<file path="config.mk">
export PLATFORM = ihp-sg13g2
export DESIGN_NAME = motor_input_conditioner
export DESIGN_NICKNAME = d
export VERILOG_FILES = /design/src/rtl/motor_input_conditioner.sv
export SDC_FILE = /design/constraint.sdc
export NUM_CORES = 1
export LEC_CHECK = 0
export ABC_AREA = 1
export BUFFER_PORTS_ARGS = -buffer_cell sg13g2_buf_4
export CORE_AREA = 22 22 85 88
export DETAILED_ROUTE_END_ITERATION = 6
export DIE_AREA = 0 0 107 110
export HOLD_SLACK_MARGIN = 0.02
export PLACE_DENSITY = 0.48
export SETUP_SLACK_MARGIN = 0.1
export SKIP_CTS_REPAIR_TIMING = 1
export SYNTH_ARGS = -nofsm -noshare
export SYNTH_HDL_FRONTEND = slang
export SYNTH_SLANG_ARGS = --single-unit
</file>
<file path="constraint.sdc">
create_clock -name clk -period 0.8 [get_ports clk]
set_input_delay 0.08 -clock clk [delete_from_list [all_inputs] [get_ports clk]]
set_output_delay 0.08 -clock clk [all_outputs]
set_load 0.01 [all_outputs]
</file>
<file path="src/rtl/motor_input_conditioner.sv">
// Conditions the raw pushbutton and the two limit switches: 2-flop synchroniser,
// per-channel stability-count debounce, one-cycle press pulse and both-limits fault flag.
module motor_input_conditioner #(
  parameter int DEBOUNCE_CYCLES = 4,
  parameter int CNT_W           = $clog2(DEBOUNCE_CYCLES)
) (
  input  logic clk,
  input  logic rst,
  input  logic button_raw,
  input  logic up_limit_raw,
  input  logic dn_limit_raw,
  output logic activate,
  output logic up_limit,
  output logic dn_limit,
  output logic button_db,
  output logic limit_fault
);

  localparam int BTN = 0;
  localparam int UP  = 1;
  localparam int DN  = 2;
  localparam logic [CNT_W-1:0] CNT_MAX = CNT_W'(DEBOUNCE_CYCLES - 1);

  logic [2:0]            raw;
  logic [2:0]            sync1;
  logic [2:0]            sync2;
  logic [2:0]            db_q;
  logic [2:0]            db_next;
  logic [2:0][CNT_W-1:0] cnt_q;
  logic [2:0][CNT_W-1:0] cnt_next;
  logic                  fault_next;
  logic                  activate_q;
  logic                  fault_q;

  assign raw = {dn_limit_raw, up_limit_raw, button_raw};

  always_ff @(posedge clk or posedge rst) begin
    if (rst) begin
      sync1 <= '0;
      sync2 <= '0;
    end else begin
      sync1 <= raw;
      sync2 <= sync1;
    end
  end

  // Any sample that agrees with the current level restarts that channel's count,
  // so only an unbroken run of DEBOUNCE_CYCLES differing samples flips the level.
  always_comb begin
    db_next  = db_q;
    cnt_next = '0;
    for (int i = 0; i < 3; i++) begin
      if (sync2[i] != db_q[i]) begin
        if (cnt_q[i] == CNT_MAX) begin
          db_next[i] = sync2[i];
        end else begin
          cnt_next[i] = cnt_q[i] + 1'b1;
        end
      end
    end
  end

  assign fault_next = db_next[UP] & db_next[DN];

  // A press that debounces while a fault is present or being raised is dropped for good.
  always_ff @(posedge clk or posedge rst) begin
    if (rst) begin
      db_q       <= '0;
      cnt_q      <= '0;
      activate_q <= 1'b0;
      fault_q    <= 1'b0;
    end else begin
      db_q       <= db_next;
      cnt_q      <= cnt_next;
      activate_q <= db_next[BTN] & ~db_q[BTN] & ~fault_next;
      fault_q    <= fault_next;
    end
  end

  assign activate    = activate_q;
  assign button_db   = db_q[BTN];
  assign up_limit    = db_q[UP];
  assign dn_limit    = db_q[DN];
  assign limit_fault = fault_q;

endmodule
</file>
# Word-level counts from Yosys, hierarchy flattened

Index checks and enable logic that the tools add are counted.
Widths: inputs -> output; s select.

Register bits after elaboration: 17
Bits of input ports: 5
Output and inout bits: 5
Logic and storage cells: 34

Add/subtract/negate cells: 3
Eq/ne operators: 6
Mux-type cells: 12
Bitwise operators: 5

Operators with widths:

| kind                | count |
|---|---|
| $mux 2              | 6 |
| $add 2x1->2 const B | 3 |
| $eq 2x2->1 const B  | 3 |
| $mux 1              | 6 |
| $and 1x1->1         | 3 |
| $ne 1x1->1          | 3 |
| $not 1->1           | 2 |

# Depth between registers and ports, before layout

Gate-level depths: netlist of run 1.

Depth in word-level cells: 6
Mapped depth: 4
Depth with buffers taken out: 4

# Worst setup path after synthesis of run 1

OpenSTA, ideal clock, no wires.

Path kind: flip-flop to flip-flop
Start: register cnt_q[4] (netlist bit)
End: register fault_q (netlist: limit_fault)
Arrival time: 0.419 ns
Setup slack: 0.265 ns
Stages on the path, launching flop included: 4
Path buffers: 0
Clock period less this slack: 0.535 ns
Path through: dfrbpq_1 > nand3_1 > nand2_2 > and2_1

Longest elaborated chain between the ends: 4

RTL lines:

| what                   | RTL line | RTL |
|---|---|---|
| from (decl)            | 29       | `logic [2:0][CNT_W-1:0] cnt_q;` |
| from (signal assigned) | 74       | `cnt_q <= cnt_next;` |
| $eq 2x2->1             | 54       | `if (cnt_q[i] == CNT_MAX) begin` |
| $mux 1                 | 54       |  |
| $mux 1                 | 53       | `if (sync2[i] != db_q[i]) begin` |
| net db_next[2]         | 28       | `logic [2:0] db_next;` |
| $and 1x1->1            | 63       | `assign fault_next = db_next[UP] & db_next[DN];` |
| net fault_next         | 31       | `logic fault_next;` |
| to (signal assigned)   | 76       | `fault_q <= fault_next;` |
| to (decl)              | 33       | `logic fault_q;` |

The timed path passes the listed nets, and every way through them passes these cells.

# Worst setup path in the final report of run 1

Start: register db_q[2]
End: output port dn_limit

RTL lines:

| what                   | RTL line | RTL |
|---|---|---|
| from (decl)            | 27       | `logic [2:0] db_q;` |
| from (signal assigned) | 73       | `db_q <= db_next;` |
| to (decl)              | 14       | `output logic dn_limit,` |

No word-level cell between the ends.

==> results of run 1 <==
==> cell type report <==
type | instances | area, um2 | area share
Clock buffer | 5 | 45.36 | 0.03298
Clock inverter | 3 | 16.33 | 0.01187
Inverter | 5 | 29.03 | 0.02111
Multi-Input combinational cell | 26 | 248.6 | 0.1807
Sequential cell | 17 | 832.8 | 0.6055
Timing Repair Buffer | 14 | 203.2 | 0.1478
==> how the worst max path moves through the flow <==
stage / start / end / cells past startpoint
6_report: db_q[2]$_DFF_PP0_ / dn_limit / 1
3_3_place_gp: cnt_q[4]$_DFF_PP0_ / limit_fault$_DFF_PP0_ / 3
2_1_floorplan: rst / activate$_DFF_PP0_ / 1
5_1_grt: db_q[0]$_DFF_PP0_ / cnt_q[1]$_DFF_PP0_ / 2
3_5_place_dp: cnt_q[4]$_DFF_PP0_ / limit_fault$_DFF_PP0_ / 3
4_1_cts: db_q[2]$_DFF_PP0_ / dn_limit / 1
==> through the flow <==
step | area, um2 | setup slack [ns] | util | instances
5_1_grt | 1375 | 0.1309 | 0.3404 | 70
3_5_place_dp | 1265 | 0.2364 | 0.3130 | 59
4_1_cts | 1326 | 0.1811 | 0.3282 | 67
3_3_place_gp | 1265 | 0.2357 | 0.3130 | 59
6_report | 1375 | 0.1986 | 0.3404 | 70
2_1_floorplan | 1110 | 0.2454 | - | 48
==> cells by family (layout without fill, tap and decap cells) <==
kind of cell,Yosys count,after routing
AO/OA/AOI/OAI,2,2
AND/OR/NAND/NOR,21,21
buffers and inverters,5,27
flip-flops,17,17
XOR/XNOR,3,3
==> power breakdown <==
part | switching (mW) | total (mW) | internal, mW
combinational | 0.169 | 0.369 | 0.199
clock | 0.187 | 0.323 | 0.135
sequential | 0.111 | 1.55 | 1.44
total | 0.468 | 2.25 | 1.78
==> layer usage <==
metal   GRT usage  vias to the layer above  wire (um)
Metal5          0                        -          0
Metal4          0                        0          0
Metal3    0.03503                        0        697
Metal1          -                      206          -
Metal2    0.05229                      153        753
==> flip-flops by register name, indices dropped and copies added (netlist names) <==
register	count
db_q	3
sync1	3
limit_fault	1
activate	1
sync2	3
cnt_q	6
==> cell usage in the layout (no fill, tap or decap) <==
| master | count |
|---|---|
| a21oi_1 | 1 |
| nand2_1 | 2 |
| xnor2_1 | 3 |
| inv_1 | 7 |
| nand3_1 | 3 |
| inv_2 | 1 |
| nand2_2 | 6 |
| and2_1 | 1 |
| nor2_1 | 6 |
| dfrbpq_1 | 17 |
| buf_2 | 6 |
| dlygate4sd3_1 | 3 |
| nor3_1 | 3 |
| buf_4 | 10 |
| o21ai_1 | 1 |
==> flow_metrics.env, run 1 <==
export IMPL_status="completed"
export IMPL_fill_cells=267
export IMPL_grt_setup_unrepaired="false"
export IMPL_reg2reg_setup_slack_ns=0.21
export IMPL_startpoint_type="flip-flop"
export IMPL_cp_required_ns=0.72
export IMPL_worst_path_buf_inv=1
export IMPL_clkTransAtPathRegs_ns=0.06
export IMPL_cp_cell_sequence="buf_4"
export IMPL_rows=17
export IMPL_ys_top_cells_by_count="dfrbpq_1, nand2_2, nor2_1, inv_1"
export IMPL_drc=0
export IMPL_crit_type="reg -> out"
export IMPL_dr_first_iter_drc_count=17
export IMPL_setup_tns_ns=0
export IMPL_syn_num_nets=53
export IMPL_vias_per_cell=5.129
export IMPL_core_area_mm2=0.004041
export IMPL_cts_tree="done"
export IMPL_synthTopCellsByArea="dfrbpq_1, nand2_2, nor2_1, xnor2_1, nand3_1"
export IMPL_syn_area_per_cell_um2=23.13
export IMPL_p_leak_nw=172.7
export IMPL_num_vias=359
export IMPL_end_kind="output pin"
export IMPL_start_util=0.2748
export IMPL_arrival_ns=0.52
export IMPL_finalHoldViolCount=0
export IMPL_n_antenna_cell=0
export IMPL_tightest_slew_ns=0.1193
export IMPL_wl_per_cell_um=20.73
export IMPL_synth_xor_xnor_area_share=0.03922
export IMPL_place_gp_congestion=0.4764
export IMPL_synth_simple_gate_area_frac=0.1683
export IMPL_die_y_um=110
export IMPL_synth_top_area_share=0.7500
export IMPL_final_layout_size_suffix_gt1_frac=0.3286
export IMPL_max_stage_delay_ns=0.22
export IMPL_finClkSkew_ns=0.005058
export IMPL_synthMuxAreaShare=0
export IMPL_synth_comb_area_leader="simple AND/OR/NAND/NOR gates"
export IMPL_yosysSeqAreaShare=0.7500
export IMPL_crit_reg2reg_capture="limit_fault$_DFF_PP0_"
export IMPL_synth_most_common_cell="dfrbpq_1"
export IMPL_yosys_warnings=1
export IMPL_grt_pass1_vias=387
export IMPL_holdWs_ns=0.1734
export IMPL_cts_buffers=5
export IMPL_grt_pass1_wl_um=2440
export IMPL_io_buffers=9
export IMPL_fin_crit_sh=0.7518
export IMPL_drv_fanout=0
export IMPL_root_buffer="buf_2"
export IMPL_clk_latency_ns=0.18
export IMPL_grt_max_degree=9
export IMPL_cts_sinks=17
export IMPL_wl_um=1451
export IMPL_slew_headroom=0.9524
export IMPL_grt_total_usage=0.02139
export IMPL_overflow=0
export IMPL_crit_fanout=3
export IMPL_synth_compound_area_frac=0.01634
export IMPL_dr_pass1_iters=2
export IMPL_finalPower_mw=2.246
export IMPL_ys_types=12
export IMPL_ir_drop_mv=7.535
export IMPL_syn_area_mm2=0.001110
export IMPL_syn_to_final_growth_pct=23.86
export IMPL_setup_viol=0
export IMPL_syn_inst=48
export IMPL_drv_slew=0
export IMPL_cap_viol_max_count=0
export IMPL_dieArea_mm2=0.01177
export IMPL_synth_area_leader_cell="dfrbpq_1"
export IMPL_reg2reg_depth=3
export IMPL_p_per_area_mw_per_mm2=1633
export IMPL_ant_nets=0
export IMPL_cts_buffer_depth=2
export IMPL_nets=74
export IMPL_hpwl_um=1013
export IMPL_crit_family="flip-flops"
export IMPL_num_tap_cells=0
export IMPL_cpMaxStageDelayCell="dfrbpq_1"
export IMPL_yosys_most_used_dff="dfrbpq_1"
export IMPL_maxClockFrequency_ghz=1.663
export IMPL_r2r_start="cnt_q[4]$_DFF_PP0_"
export IMPL_ys_ff_latch=17
export IMPL_period_needed_ns=0.6014
export IMPL_htreeDepth=2
export IMPL_io_pins=10
export IMPL_min_path_type="in -> async"
export IMPL_dieWidth_um=107
export IMPL_grt_antenna_before_repair=0
Note: power is estimated with default switching activity, not from simulation.
==> run 2, diff against run 1 <==
--- a/config.mk
+++ b/config.mk
@@ -11,7 +11,7 @@
 export DETAILED_ROUTE_END_ITERATION = 6
 export DIE_AREA = 0 0 107 110
 export HOLD_SLACK_MARGIN = 0.02
-export PLACE_DENSITY = 0.48
+export PLACE_DENSITY = 0.46
 export SETUP_SLACK_MARGIN = 0.1
 export SKIP_CTS_REPAIR_TIMING = 1
 export SYNTH_ARGS = -nofsm -noshare
==> run 2 against run 1 <==
  * Global-route usage is 0.22 points lower
  * Wire length decreased by 8.7%
  * Clock-buffer cell count stayed put
  * First-iteration DRC count decreased by 82%
  * Core utilization shrank 0.18 points
==> flow_metrics.env, run 2 (synthesis results as in run 1) <==
export IMPL_rows=17
export IMPL_dr_first_iter_drc_count=3
export IMPL_period_needed_ns=0.5892
export IMPL_wl_per_cell_um=18.93
export IMPL_worst_path_buf_inv=1
export IMPL_ant_nets=0
export IMPL_cp_required_ns=0.72
export IMPL_max_stage_delay_ns=0.22
export IMPL_start_util=0.2748
export IMPL_grt_pass1_vias=376
export IMPL_fin_crit_sh=0.7365
export IMPL_cts_tree="done"
export IMPL_crit_type="reg -> out"
export IMPL_tightest_slew_ns=0.1988
export IMPL_setup_tns_ns=0
export IMPL_die_y_um=110
export IMPL_crit_cells=1
export IMPL_cts_buffers=5
export IMPL_grt_antenna_before_repair=0
export IMPL_dr_pass1_iters=2
export IMPL_root_buffer="buf_2"
export IMPL_place_gp_congestion=0.4756
export IMPL_overflow=0
export IMPL_maxClockFrequency_ghz=1.697
export IMPL_cts_buffer_depth=2
export IMPL_regMostFlops="cnt_q"
export IMPL_grt_pass1_wl_um=2181
export IMPL_final_layout_size_suffix_gt1_frac=0.3143
export IMPL_dieArea_mm2=0.01177
export IMPL_htreeDepth=2
export IMPL_io_pins=10
export IMPL_dieWidth_um=107
export IMPL_cpMaxStageDelayCell="dfrbpq_1"
export IMPL_finalPower_mw=2.231
export IMPL_clkTransAtPathRegs_ns=0.05
export IMPL_startpoint_type="flip-flop"
export IMPL_min_path_type="in -> async"
export IMPL_status="completed"
export IMPL_slew_headroom=0.9207
export IMPL_cap_viol_max_count=0
export IMPL_nets=74
export IMPL_drv_fanout=0
export IMPL_num_tap_cells=0
export IMPL_vias_per_cell=5.000
export IMPL_finClkSkew_ns=0.001589
export IMPL_cp_cell_sequence="buf_4"
export IMPL_io_buffers=9
export IMPL_crit_fanout=3
export IMPL_p_leak_nw=173.3
export IMPL_clk_latency_ns=0.18
export IMPL_final_common_cell="dfrbpq_1"
export IMPL_p_per_area_mw_per_mm2=1631
export IMPL_hpwl_um=1053
export IMPL_grt_max_degree=9
export IMPL_wl_um=1325
export IMPL_arrival_ns=0.51
export IMPL_setup_viol=0
export IMPL_grt_setup_unrepaired="false"
export IMPL_reg2reg_depth=3
export IMPL_crit_family="flip-flops"
export IMPL_core_area_mm2=0.004041
export IMPL_num_vias=350
export IMPL_ir_drop_mv=16.94
export IMPL_largest_reg_flops=6
export IMPL_grt_total_usage=0.01914
export IMPL_cts_sinks=17
export IMPL_layout_common_cells="dfrbpq_1, buf_4, inv_1"
export IMPL_drc=0
export IMPL_end_kind="output pin"
export IMPL_finalHoldViolCount=0
export IMPL_n_antenna_cell=0
export IMPL_syn_to_final_growth_pct=23.20
export IMPL_drv_slew=0
run 2: stage by stage:
step / hold WS (ns) / utilization / setup WS [ns] / cell area [um2] / cells
after floorplan: 0.1122 / - / 0.2454 / 1110 / 48
after detailed placement: 0.1732 / 0.3112 / 0.2134 / 1257 / 59
after global routing: 0.1109 / 0.3386 / 0.1593 / 1368 / 70
final: 0.1245 / 0.3386 / 0.2108 / 1368 / 70
after global placement: 0.1727 / 0.3112 / 0.2145 / 1257 / 59
after CTS: -0.02136 / 0.3264 / 0.1943 / 1319 / 67
run 2: area by class of cell:
class	count	area, um2
Clock inverter	3	16.33
Clock buffer	5	45.36
Timing Repair Buffer	14	196.0
Fill cell	265	2673
Inverter	5	29.03
Multi-Input combinational cell	26	248.6
Sequential cell	17	832.8
run 2: metal layers:
metal / GRT usage / vias up / wire length [um]
Metal3: 0.03631 / 0 / 679
Metal4: 0 / 0 / 0
Metal2: 0.04044 / 144 / 645
Metal1: - / 206 / -
Metal5: 0 / - / 0
run 2: power breakdown:
part / internal, mW / total, mW / switching [mW]
sequential: 1.44 / 1.55 / 0.108
combinational: 0.198 / 0.365 / 0.167
clock: 0.135 / 0.316 / 0.180
total: 1.78 / 2.23 / 0.455
run 2: path summary, 6_finish.rpt:
| check | startpoint | endpoint | slack, ns |
|---|---|---|---|
| worst min register to register | sync1[1]$_DFF_PP0_ | sync2[1]$_DFF_PP0_ | 0.20 |
| worst min-delay path | rst | sync2[2]$_DFF_PP0_ | 0.12 |
| min in group clk | sync1[1]$_DFF_PP0_ | sync2[1]$_DFF_PP0_ | 0.20 |
| max in group asynchronous | rst | db_q[1]$_DFF_PP0_ | 0.41 |
| worst max register to register | cnt_q[4]$_DFF_PP0_ | limit_fault$_DFF_PP0_ | 0.21 |
| worst max-delay path | db_q[2]$_DFF_PP0_ | dn_limit | 0.21 |
